[src/rtl/dev_bridge.sv]
// CPU-to-peripheral bridge: decodes CPU accesses into 4-word device register
// accesses with a registered ack/err response, and masks peripheral interrupts.
module dev_bridge #(
   parameter logic [31:0] DEV0_BASE = 32'h0000_7F00,
   parameter logic [31:0] DEV1_BASE = 32'h0000_7F10,
   parameter logic [31:0] BRG_BASE  = 32'h0000_7F20
) (
   input  logic        clk,
   input  logic        rst,
   input  logic        cpu_req,
   input  logic        cpu_we,
   input  logic [31:0] cpu_addr,
   input  logic [31:0] cpu_wdata,
   output logic [31:0] cpu_rdata,
   output logic        cpu_ack,
   output logic        cpu_err,
   output logic [1:0]  dev_addr,
   output logic [31:0] dev_wdata,
   output logic        dev0_we,
   output logic        dev1_we,
   input  logic [31:0] dev0_rdata,
   input  logic [31:0] dev1_rdata,
   input  logic [1:0]  irq_in,
   output logic [1:0]  hwint
);

   typedef enum logic [1:0] {IDLE, ACCESS, RESP} state_t;
   typedef enum logic [1:0] {SEL_NONE, SEL_DEV0, SEL_DEV1, SEL_BRG} sel_t;

   state_t      state;
   sel_t        sel_d;
   sel_t        sel_q;
   logic        bad_d;
   logic        we_q;
   logic [1:0]  mask;
   logic [31:0] brg_rdata;

   always_comb begin
      sel_d = SEL_NONE;
      if (cpu_addr[31:4] == DEV0_BASE[31:4])
         sel_d = SEL_DEV0;
      else if (cpu_addr[31:4] == DEV1_BASE[31:4])
         sel_d = SEL_DEV1;
      else if (cpu_addr[31:4] == BRG_BASE[31:4])
         sel_d = SEL_BRG;
      bad_d = (cpu_addr[1:0] != 2'b00) || (sel_d == SEL_NONE);
   end

   always_comb begin
      brg_rdata = '0;
      case (dev_addr)
         2'd0:    brg_rdata = {30'd0, mask};
         2'd1:    brg_rdata = {30'd0, irq_in};
         default: brg_rdata = '0;
      endcase
   end

   always_ff @(posedge clk or posedge rst) begin
      if (rst) begin
         state     <= IDLE;
         sel_q     <= SEL_NONE;
         we_q      <= 1'b0;
         cpu_ack   <= 1'b0;
         cpu_err   <= 1'b0;
         cpu_rdata <= '0;
         dev0_we   <= 1'b0;
         dev1_we   <= 1'b0;
         dev_addr  <= '0;
         dev_wdata <= '0;
         mask      <= 2'b11;
         hwint     <= '0;
      end else begin
         hwint   <= irq_in & mask;
         cpu_ack <= 1'b0;
         dev0_we <= 1'b0;
         dev1_we <= 1'b0;
         case (state)
            IDLE: begin
               if (cpu_req) begin
                  we_q      <= cpu_we;
                  dev_addr  <= cpu_addr[3:2];
                  dev_wdata <= cpu_wdata;
                  sel_q     <= sel_d;
                  cpu_err   <= bad_d;
                  if (bad_d) begin
                     // Errors skip ACCESS entirely, so no strobe can be issued.
                     state     <= RESP;
                     cpu_ack   <= 1'b1;
                     cpu_rdata <= '0;
                  end else begin
                     state   <= ACCESS;
                     dev0_we <= cpu_we && (sel_d == SEL_DEV0);
                     dev1_we <= cpu_we && (sel_d == SEL_DEV1);
                  end
               end
            end
            ACCESS: begin
               state   <= RESP;
               cpu_ack <= 1'b1;
               if (we_q) begin
                  cpu_rdata <= '0;
                  if (sel_q == SEL_BRG && dev_addr == 2'd0)
                     mask <= dev_wdata[1:0];
               end else begin
                  case (sel_q)
                     SEL_DEV0: cpu_rdata <= dev0_rdata;
                     SEL_DEV1: cpu_rdata <= dev1_rdata;
                     SEL_BRG:  cpu_rdata <= brg_rdata;
                     default:  cpu_rdata <= '0;
                  endcase
               end
            end
            RESP: begin
               state <= IDLE;
            end
            default: begin
               state <= IDLE;
            end
         endcase
      end
   end

endmodule
[config.mk]
export PLATFORM = ihp-sg13g2
export DESIGN_NAME = dev_bridge
export DESIGN_NICKNAME = d
export VERILOG_FILES = /design/src/rtl/dev_bridge.sv
export SDC_FILE = /design/constraint.sdc
export NUM_CORES = 1
export LEC_CHECK = 0
export BUFFER_PORTS_ARGS = -buffer_cell sg13g2_buf_4
export CORE_UTILIZATION = 30
export CTS_BUF_LIST = sg13g2_buf_8
export DETAILED_ROUTE_END_ITERATION = 8
export PLACE_DENSITY_LB_ADDON = 0.05
export SETUP_SLACK_MARGIN = 0.15
export SLEW_MARGIN = 40
export SYNTH_ARGS = -nofsm -noshare
export SYNTH_HDL_FRONTEND = slang
export SYNTH_SLANG_ARGS = --single-unit
[constraint.sdc]
create_clock -name clk -period 2 [get_ports clk]
set_clock_uncertainty 0.15 [all_clocks]
set_input_delay 0.3 -clock clk [delete_from_list [all_inputs] [get_ports clk]]
set_output_delay 0.3 -clock clk [all_outputs]
set_load 0.005 [all_outputs]
Word-level counts from Yosys, hierarchy flattened

Index checks and enable logic that the tools add are counted.

Register bits: 79
Bits of input ports: 134
Output and inout bits: 72
Word-level logic and storage cells: 58

Eq/ne operators: 12
Muxes and demuxes: 21
Bitwise operators: 1
Reduce and logical (&&, ||, !) cells: 12

Operators by type and width:

| operator               | count |
|---|---|
| $mux W32               | 3 |
| $pmux W32 S3           | 1 |
| $eq A28 B11 Y1 const B | 3 |
| $pmux W32 S2           | 1 |
| $mux W2                | 5 |
| $eq A2 B1 Y1 const B   | 4 |
| $mux W1                | 8 |
| $pmux W2 S2            | 2 |
| $eq A2 B2 Y1 const B   | 3 |
| $logic_not A2 Y1       | 3 |
| $reduce_and A3 Y1      | 2 |
| $ne A2 B2 Y1 const B   | 2 |
| $reduce_bool A2 Y1     | 2 |
| $logic_and A1 B1 Y1    | 3 |
| $and A2 B2 Y2          | 1 |
| $pmux W1 S2            | 1 |
| $reduce_and A2 Y1      | 1 |
| $logic_or A1 B1 Y1     | 1 |

Longest topological paths before layout

Gate-level depths: netlist (run 1).

Word-level depth: 9
Gate-level depth with buffers: 6
Gate-level depth less buffers: 5

Least setup slack after synthesis (run 1)

Ideal clock, no wire load.

Path type: input to register
Start point: input port cpu_addr[19]
End point: register cpu_rdata[10]
Setup time: 0.117 ns
Data arrival time: 1.221 ns
Data required time: 1.733 ns
Path slack: 0.512 ns
Cell stages on the path: 6
Buffers on the path: 1
Path through: or2_1 > nor4_2 > nand4_1 > nor3_2 > buf_8 > a21o_1

Word-level cells in the longest chain between the ends: 8
Elaborated cells on any way between the ends: 10
Classes of those cells: 4 x eq/ne; 3 x mux; 3 x reduce/logical

RTL lines:

| item                                 | RTL line | source |
|---|---|---|
| from (decl)                          | 12       | `input logic [31:0] cpu_addr,` |
| $eq A28 B11 Y1                       | 44       | `else if (cpu_addr[31:4] == BRG_BASE[31:4])` |
| $mux W2                              | 44       |  |
| $mux W2                              | 42       | `else if (cpu_addr[31:4] == DEV1_BASE[31:4])` |
| $mux W2 *                            | 40       | `if (cpu_addr[31:4] == DEV0_BASE[31:4])` |
| $logic_not A2 Y1 *                   | 46       | `bad_d = (cpu_addr[1:0] != 2'b00) \|\| (sel_d == SEL_NONE);` |
| $logic_or A1 B1 Y1 *                 | 46       |  |
| $ne A2 B2 Y1 (no source line) *      | --       |  |
| $reduce_and A3 Y1 (no source line) * | --       |  |
| to (signal assigned)                 | 106      | `SEL_DEV0: cpu_rdata <= dev0_rdata;` |
| to (signal assigned)                 | 107      | `SEL_DEV1: cpu_rdata <= dev1_rdata;` |
| to (signal assigned)                 | 108      | `SEL_BRG: cpu_rdata <= brg_rdata;` |
| to (decl)                            | 14       | `output logic [31:0] cpu_rdata,` |

Every way passes the cells marked *; elsewhere a longest branch is shown, timed or not.
A chain may end at the register's enable or synchronous reset.

Final worst setup path (run 1)

Start point: input port cpu_addr[19]
End point: register cpu_rdata[7]

Same word-level chain as after synthesis.

==> results of run 1 <==
[report_power, final]
part	total (mW)	internal (mW)	switching [mW]
logic	0.416	0.292	0.123
clock network	1.02	0.619	0.405
registers	2.29	2.25	0.0391
[worst max-delay path, delay by kind of cell]
family	cells	cell delay, ns
AO/OA/AOI/OAI	1	0.15
buffers and inverters	4	0.38
AND/OR/NAND/NOR	4	0.60
[sequential cells by signal, indices dropped and copies added (netlist names), 2 cells and up]
signal,flops
cpu_rdata,32
dev_wdata,32
state,2
mask,2
dev_addr,2
sel_q,2
hwint,2
[cell usage in the layout (no fill, tap or decap), types with 3 or more instances in the layout]
cell      instances
nor4_1            3
nand2_1          37
buf_1            40
a21oi_1           4
inv_1             7
nand2b_1          3
buf_8            22
a21o_1           31
nand4_1           3
nor2_1            7
buf_4           205
nor2b_1           6
mux2_1           35
dfrbpq_1         79
o21ai_1          39
a22oi_1          32
buf_2             3
[worst paths after layout]
| kind | endpoint | startpoint | slack [ns] |
|---|---|---|---|
| worst max-delay path | cpu_rdata[7]$_DFFE_PP0P_ | cpu_addr[19] | 0.51 |
| worst min-delay path | hwint[0]$_DFF_PP0_ | irq_in[0] | 0.08 |
| worst max register to register | cpu_rdata[8]$_DFFE_PP0P_ | sel_q[0]$_DFFE_PP0P_ | 0.55 |
| worst min register to register | hwint[0]$_DFF_PP0_ | mask[0]$_DFFE_PP1P_ | 0.12 |
| max in group asynchronous | cpu_rdata[21]$_DFFE_PP0P_ | rst | 1.00 |
| min in group asynchronous | cpu_rdata[12]$_DFFE_PP0P_ | rst | 0.15 |
[what timing repair did]
| action | CTS | global route |
|---|---|---|
| setup buffers | 0 | 3 |
| resized for setup | 0 | 0 |
| hold buffers | 0 | 0 |
| setup endpoints to repair | 0 | 8 |
[layout make-up]
class	instances	area share
clock inverters	1	0.0005347
flip-flops and latches	79	0.3801
repair buffers	253	0.3351
clock buffers	17	0.03939
multi-input cells	216	0.2410
inverters	7	0.003921
[logic make-up after synthesis]
group                  Yosys count  synth area share
AO/OA/AOI/OAI                  106            0.1727
XOR/XNOR                         1          0.002217
buffers and inverters           26           0.03436
flip-flops                      79            0.5911
multiplexers                    35           0.09700
AND/OR/NAND/NOR                 74            0.1025
[metrics by stage]
stage	power, mW	TNS, ns
6_report	3.725	0
5_1_grt	3.858	0
4_1_cts	3.772	0
3_5_place_dp	2.727	-0.1102
3_3_place_gp	2.723	0
2_1_floorplan	2.408	0
[layer usage]
layer | vias up | routed length, µm | GRT usage
Metal5 | - | 0 | 0
Metal1 | 1730 | - | -
Metal3 | 12 | 8296 | 0.1198
Metal2 | 1426 | 9397 | 0.1728
Metal4 | 0 | 125 | 0
==> reports/results.ini, run 1 <==
[cells_and_area]
design_area_um2 = 10180
fillers = 1242
nNetsFinal = 708
fin_util = 0.4810
syn_to_final_growth_pct = 55.47
seq_area_um2 = 3870
antenna-diode-count = 0
final_cells = 573
multi_input_area_um2 = 2453
drive_gt1_frac = 0.4136

[yosys]
synth_common_cells = dfrbpq_1 (79), o21ai_1 (39), nand2_1 (37), mux2_1 (35), a22oi_1 (32)
synth_area_leaders = dfrbpq_1 (59%), mux2_1 (9.7%), a21o_1 (6.0%)
postSynthAreaPerCell_um2 = 20.40
synth_top_cell_area_share = 0.5911
synth_top_cell_by_area = dfrbpq_1
synthCells = 321
ys_seq_elements = 79
yosysMostFrequentCell = dfrbpq_1
seq_area_frac_synth = 0.5911
yosysWarningCount = 1
synthFlopType = dfrbpq_1
synthDistinctLibCells = 25
syn_nets = 455
netlist_area_um2 = 6548

[clock_network]
clk_pin_slew_ns = 0.03
cts_buffers = 17
numClockSinks = 79
cts_max_level = 4
insertion_delay_ns = 0.23
clock_tree.root_cell = buf_8
cts_tree = built
clockBufferDepth = 2

[sta]
drv_fanout = 1
rsz0062_at_grt = false
max_freq_mhz = 671.9
worst_pin_slew_ns = 0.4133
setup_violations = 0
fin_crit_ns = 1.488
fin_crit_sh = 0.7442
relSlewSlack = 0.8352
finalHoldViolCount = 0
whs_ns = 0.08492
setup_ws_ns = 0.5116
slew_violations = 0

[grt]
grt_max_degree = 17
grt_first_pass_wirelength_um = 26400
track_usage = 0.07179
antenna_found_initial = 0
grt-ovfl-total = 0
grt_pass1_vias = 3518

[placed_design]
port_buffers = 205
gp_congestion = 0.5564
dpl.cell_count = 552
placed_area_um2 = 9736
pre_cts_slack_ns = -0.02114
dp_hpwl_um = 14900

[detailed_routing]
wl_per_cell_um = 31.10
drt_first_pass_iters = 4
drc = 0
vias = 3168
final_antenna_net_count = 0
drt_iter0_drc = 123
wirelength_um = 17820
via_per_inst = 5.529

[worst_setup_path]
path_cells = buf_4 > or2_1 > nor4_2 > nand4_1 > nor3_2 > buf_8 > buf_8 > buf_1 > a21o_1
cp.required_ns = 1.95
path_common_cell = buf_8
slowest_delay_ns = 0.19
end_kind = flip-flop
r2r.worst_path.cells = 5
crit_fanout = 8
startpoint_type = input pin
cpMaxStageDelayCell = nand4_1
worstSetupPathType = input pin to flip-flop
cp_data_arrival_time_ns = 1.44

[power]
power.density_nw_per_um2 = 365.9
irDropWorstVdd_mv = 2.920
p_leak_nw = 767.8

[floorplanning]
rows = 38
die_x_um = 182.7
initial_utilization = 0.3094
die_area_um2 = 33390
num_io_pins = 206
die_y_um = 182.7
n_tap_cell = 0
core_um2 = 21170

[hold_path]
hold_class = input pin to flip-flop
holdPathStages = 2

[status]
status = finished with violations
violations = fanout limit

[job]
maxCapViolations = 0

Power figures use the tool's default switching activity.
==> inputs of run 2 (changes only) <==
==> constraint.sdc (replaced) <==
create_clock -name clk -period 1.32 [get_ports clk]
set_clock_uncertainty 0.15 [all_clocks]
set_input_delay 0.198 -clock clk [delete_from_list [all_inputs] [get_ports clk]]
set_output_delay 0.198 -clock clk [all_outputs]
set_load 0.005 [all_outputs]
==> reports/results.ini, run 2 (same netlist as run 1, synthesis figures left out) <==
[grt]
grt_first_pass_wirelength_um = 26850  ; +1.7%
grt-ovfl-total = 0  ; unchanged
grt_pass1_vias = 3728  ; +6.0%
track_usage = 0.07229  ; +0.0004998
antenna_found_initial = 0  ; unchanged
grt_max_degree = 17  ; unchanged

[sta]
setup_ws_ns = 0.1153  ; -0.3963 ns
fin_crit_ns = 1.205
setup_violations = 0  ; unchanged
relSlewSlack = 0.8957  ; +0.06051
max_freq_mhz = 830.1
worst_pin_slew_ns = 0.2616  ; -0.1517 ns
finalHoldViolCount = 0  ; unchanged
fin_crit_sh = 0.9126
rsz0062_at_grt = true
drv_fanout = 1  ; unchanged
slew_violations = 0  ; unchanged
whs_ns = 0.01731  ; -0.06761 ns

[clock_network]
numClockSinks = 79  ; unchanged
cts_max_level = 4  ; unchanged
insertion_delay_ns = 0.22  ; about the same
cts_buffers = 17  ; unchanged
clockBufferDepth = 2  ; unchanged
clock_tree.root_cell = buf_8
clk_pin_slew_ns = 0.03  ; about the same
cts_tree = built

[worst_setup_path]
timing.rr.end = cpu_rdata[6]$_DFFE_PP0P_
cp.required_ns = 1.28  ; -0.67 ns
reg2reg_slack_ns = 0.18  ; -0.37 ns
crit_start = cpu_addr[19]
startpoint_type = input pin
endpoint = cpu_rdata[16]$_DFFE_PP0P_
r2r-start = state[0]$_DFFE_PP0P_
end_kind = flip-flop
crit_fanout = 8  ; unchanged
worstSetupPathType = input pin to flip-flop
cp_data_arrival_time_ns = 1.16  ; -0.28 ns
r2r.worst_path.cells = 6  ; +1

[cells_and_area]
largest_registers = cpu_rdata x32, dev_wdata x32
drive_gt1_frac = 0.4336  ; +0.01999
final_common_cell = buf_4
layout_common_cells = buf_4 (209), dfrbpq_1 (77), o21ai_1 (39), buf_1 (39), nand2_1 (36)
nNetsFinal = 760  ; +7.3%
antenna-diode-count = 0  ; unchanged
final_cells = 625  ; +9.1%
syn_to_final_growth_pct = 69.30
design_area_um2 = 11090  ; +8.9%

[floorplanning]
die_x_um = 182.7  ; unchanged
die_y_um = 182.7  ; unchanged
initial_utilization = 0.3094  ; unchanged
die_area_um2 = 33390  ; unchanged
num_io_pins = 206  ; unchanged
core_um2 = 21170  ; unchanged
rows = 38  ; unchanged
n_tap_cell = 0  ; unchanged

[placed_design]
gp_congestion = 0.5700  ; +2.4%
dpl.cell_count = 570  ; +3.3%
port_buffers = 205  ; unchanged
dp_hpwl_um = 14890  ; about the same
placed_area_um2 = 10020  ; +2.9%
pre_cts_slack_ns = -0.09453  ; -0.07339 ns

[detailed_routing]
wl_per_cell_um = 28.80  ; -7.4%
vias = 3325  ; +5.0%
drt_first_pass_iters = 4  ; unchanged
wirelength_um = 18000  ; +1.0%
final_antenna_net_count = 0  ; unchanged
drt_iter0_drc = 129  ; +4.9%
via_per_inst = 5.320  ; -3.8%
drc = 0  ; unchanged

[power]
irDropWorstVdd_mv = 6.366  ; +120%
power.density_nw_per_um2 = 516.4  ; +41%
p_total_mw = 5.725  ; +54%
p_leak_nw = 735.6  ; -4.2%

[job]
maxCapViolations = 0  ; unchanged

[hold_path]
hold_class = input pin to flip-flop
holdPathStages = 2  ; unchanged

[status]
status = finished with violations
violations = fanout limit

==> run 2: stage by stage <==
stage | setup TNS (ns) | util
after floorplan | -0.4807 | -
after global placement | -1.431 | 0.4733
final | 0 | 0.5237
after detailed placement | -2.320 | 0.4733
after global routing | 0 | 0.5237
after CTS | 0 | 0.5091
==> run 2: critical path: stages <==
cell     delay (ns)
buf_8          0.06
or2_1          0.11
nor4_2         0.15
nand4_1        0.21
nor3_2         0.12
buf_8          0.13
buf_8          0.08
a21o_1         0.10
==> run 2: power by group <==
| group | switching [mW] | internal, mW | total (mW) |
|---|---|---|---|
| Clock | 0.613 | 0.938 | 1.55 |
| Combinational | 0.204 | 0.505 | 0.709 |
| Sequential | 0.0601 | 3.40 | 3.46 |
==> run 2: worst min-delay path by stage <==
| stage | startpoint | endpoint | slack (ns) |
|---|---|---|---|
| global placement | mask[0]$_DFFE_PP1P_ | hwint[0]$_DFF_PP0_ | 0.10 |
| floorplan | mask[1]$_DFFE_PP1P_ | hwint[1]$_DFF_PP0_ | 0.09 |
| detailed placement | mask[0]$_DFFE_PP1P_ | hwint[0]$_DFF_PP0_ | 0.10 |
| finish | cpu_addr[2] | dev_addr[0]$_DFFE_PP0P_ | 0.02 |
| CTS | cpu_wdata[12] | dev_wdata[12]$_DFFE_PP0P_ | 0.0001 |
| global route | cpu_wdata[10] | dev_wdata[10]$_DFFE_PP0P_ | 0.0006 |
==> run 2: metal layers <==
metal / track usage / part of all wire / up-vias / routed length, µm
Metal3: 0.1173 / 0.45 / 22 / 8140
Metal5: 0 / 0 / - / 0
Metal1: - / - / 1840 / -
Metal4: 0 / 0.011 / 0 / 194
Metal2: 0.1783 / 0.54 / 1463 / 9664
==> run 2: layout make-up <==
| type | instances | area [µm²] |
|---|---|---|
| inverters | 7 | 43.55 |
| clock buffers | 17 | 401.0 |
| multi-input cells | 216 | 2515 |
| repair buffers | 305 | 4248 |
| flip-flops and latches | 79 | 3874 |
| fillers | 1182 | 10080 |
| clock inverters | 1 | 5.443 |
==> run 2: timing repair <==
item	4_1_cts	5_1_grt
pin swaps	2	8
resized for setup	10	16
hold buffers	18	13
endpoints found under the setup margin	26	72
hold endpoints to repair	18	13
setup buffers	2	4
==> inputs of run 3 (changes only) <==
--- a/config.mk
+++ b/config.mk
@@ -6,6 +6,7 @@
 export NUM_CORES = 1
 export LEC_CHECK = 0
 export BUFFER_PORTS_ARGS = -buffer_cell sg13g2_buf_4
+export CORE_ASPECT_RATIO = 0.5
 export CORE_UTILIZATION = 30
 export CTS_BUF_LIST = sg13g2_buf_8
 export DETAILED_ROUTE_END_ITERATION = 8
==> reports/results.ini, run 3 (same netlist as run 1, synthesis figures left out) <==
[status]
status = finished with violations
violations = fanout limit

[placed_design]
pre_cts_slack_ns = -0.1410  ; -0.04643 ns
port_buffers = 205  ; unchanged
gp_congestion = 0.5340  ; -6.3%
dp_hpwl_um = 15130  ; +1.6%
dpl.cell_count = 573  ; +0.53%

[cells_and_area]
fillers = 1169  ; -1.1%
layout_common_cells = buf_4 (206), dfrbpq_1 (78), o21ai_1 (39)
multi_input_area_um2 = 2508  ; -0.29%
antenna-diode-count = 0  ; unchanged
final_cells = 625  ; unchanged
nNetsFinal = 760  ; unchanged
largest_registers = cpu_rdata x32, dev_wdata x32
final_common_cell = buf_4
drive_gt1_frac = 0.4368  ; +0.003200
syn_to_final_growth_pct = 71.02
seq_area_um2 = 3872  ; about the same

[floorplanning]
rows = 27  ; -29%
die_x_um = 243.9  ; +33%
initial_utilization = 0.3080  ; -0.001373
n_tap_cell = 0  ; unchanged
num_io_pins = 206  ; unchanged
die_y_um = 139.5  ; -24%
die_area_um2 = 34020  ; +1.9%
core_um2 = 21260  ; +0.45%

[clock_network]
insertion_delay_ns = 0.22  ; about the same
clock_tree.root_cell = buf_8
numClockSinks = 79  ; unchanged
cts_buffers = 17  ; unchanged
clockBufferDepth = 2  ; unchanged
cts_tree = built
clk_pin_slew_ns = 0.03  ; about the same
cts_max_level = 4  ; unchanged

[power]
intPower_mw = 4.861  ; +0.30%
irDropWorstVdd_mv = 9.021  ; +42%
switching_share = 0.1554  ; +0.002135
p_total_mw = 5.757  ; +0.55%
power.density_nw_per_um2 = 514.1  ; -0.46%
p_clk_frac = 0.272  ; about the same
power_frac_seq = 0.602  ; -0.003
p_leak_nw = 738.9  ; +0.46%
p_comb_frac = 0.126  ; +0.002
p_sw_uw = 894.7  ; +2.0%

[detailed_routing]
drt_iter0_drc = 87  ; -33%
via_per_inst = 5.379  ; +1.1%
wl_metal3_um = 7554  ; -7.2%
wl_per_cell_um = 29.59  ; +2.7%
final_antenna_net_count = 0  ; unchanged
drt_first_pass_iters = 4  ; unchanged
drc = 0  ; unchanged
wl_metal2_um = 10830  ; +12%
metal4_wirelength_um = 107  ; -45%
vias = 3362  ; +1.1%
wirelength_um = 18490  ; +2.7%

[grt]
antenna_found_initial = 0  ; unchanged
grt_pass1_vias = 3792  ; +1.7%
grt_first_pass_wirelength_um = 27260  ; +1.5%
track_usage = 0.07104  ; -0.001256
grt_max_degree = 17  ; unchanged
grt-ovfl-total = 0  ; unchanged

[hold_path]
min_from = cpu_wdata[28]
hold_class = input pin to flip-flop

[worst_setup_path]
worstSetupPathType = input pin to flip-flop
r2r-start = state[0]$_DFFE_PP0P_
cp_data_arrival_time_ns = 1.16  ; about the same
end_kind = flip-flop
cp.required_ns = 1.28  ; about the same
crit_fanout = 8  ; unchanged
crit_start = cpu_addr[11]
startpoint_type = input pin

[sta]
fin_crit_sh = 0.9137  ; +0.001067
rsz0062_at_grt = true
drv_fanout = 1  ; unchanged
slew_violations = 0  ; unchanged
finalHoldViolCount = 0  ; unchanged
setup_ws_ns = 0.1139  ; -0.001409 ns
fin_crit_ns = 1.206  ; +0.001409 ns
relSlewSlack = 0.9213  ; +0.02557
worst_pin_slew_ns = 0.1975  ; -0.06411 ns
final.setup.tns_ns = 0  ; unchanged
setup_violations = 0  ; unchanged
max_freq_mhz = 829.1  ; -0.12%

[job]
maxCapViolations = 0  ; unchanged

==> run 3: final cells by class <==
cell class | count | area share
Clock buffer | 17 | 0.03581
Clock inverter | 1 | 0.0004861
Inverter | 7 | 0.003889
Multi-Input combinational cell | 216 | 0.2239
Sequential cell | 79 | 0.3458
Timing Repair Buffer | 305 | 0.3901
==> run 3: path summary, 6_finish.rpt <==
path,to,slack (ns),cells past startpoint
worst max-delay path,cpu_rdata[17]$_DFFE_PP0P_,0.11,9
worst min-delay path,dev_wdata[28]$_DFFE_PP0P_,0.02,2
worst max register to register,cpu_rdata[28]$_DFFE_PP0P_,0.19,6
worst min register to register,hwint[1]$_DFF_PP0_,0.12,1
max in group asynchronous,cpu_rdata[22]$_DFFE_PP0P_,0.62,4
min in group asynchronous,dev_wdata[0]$_DFFE_PP0P_,0.04,2
==> run 3: worst max-delay path, cell delays in order <==
cell and delay, ns:
buf_16 0.05, nand4_1 0.15, nor3_2 0.11, nand4_1 0.12, buf_2 0.12, nor3_2 0.09
buf_8 0.13, buf_1 0.09, a21o_1 0.10
==> run 3: what timing repair did <==
action,4_1_cts,5_1_grt
hold buffers,21,10
cloned,0,0
gates resized for setup,11,11
endpoints found under the hold margin,21,10
pin swaps,1,3
setup buffers,0,3
setup endpoints to repair,48,62
==> run 3: power by group through the flow <==
| stage | clock (mW) | combinational, mW | sequential (mW) |
|---|---|---|---|
| 2_1_floorplan | 0 | 0.170 | 3.48 |
| 3_3_place_gp | 0 | 0.651 | 3.50 |
| 3_5_place_dp | 0 | 0.657 | 3.49 |
| 4_1_cts | 1.61 | 0.701 | 3.47 |
| 5_1_grt | 1.71 | 0.775 | 3.48 |
| 6_report | 1.57 | 0.724 | 3.47 |
==> run 3: per-stage QoR <==
stage | area [µm²] | hold slack (ns) | utilization
3_3_place_gp | 10070 | 0.1090 | 0.4736
4_1_cts | 10900 | 0.001047 | 0.5128
2_1_floorplan | 6575 | 0.08884 | -
3_5_place_dp | 10070 | 0.1147 | 0.4736
5_1_grt | 11200 | 0.0003590 | 0.5267
6_report | 11200 | 0.01776 | 0.5267
==> run 3: routing by layer <==
layer / vias up / part of all wire / GRT usage
Metal3: 15 / 0.41 / 0.1130
Metal1: 1833 / - / -
Metal2: 1514 / 0.59 / 0.1776
Metal5: - / 0 / 0
Metal4: 0 / 0.0058 / 0
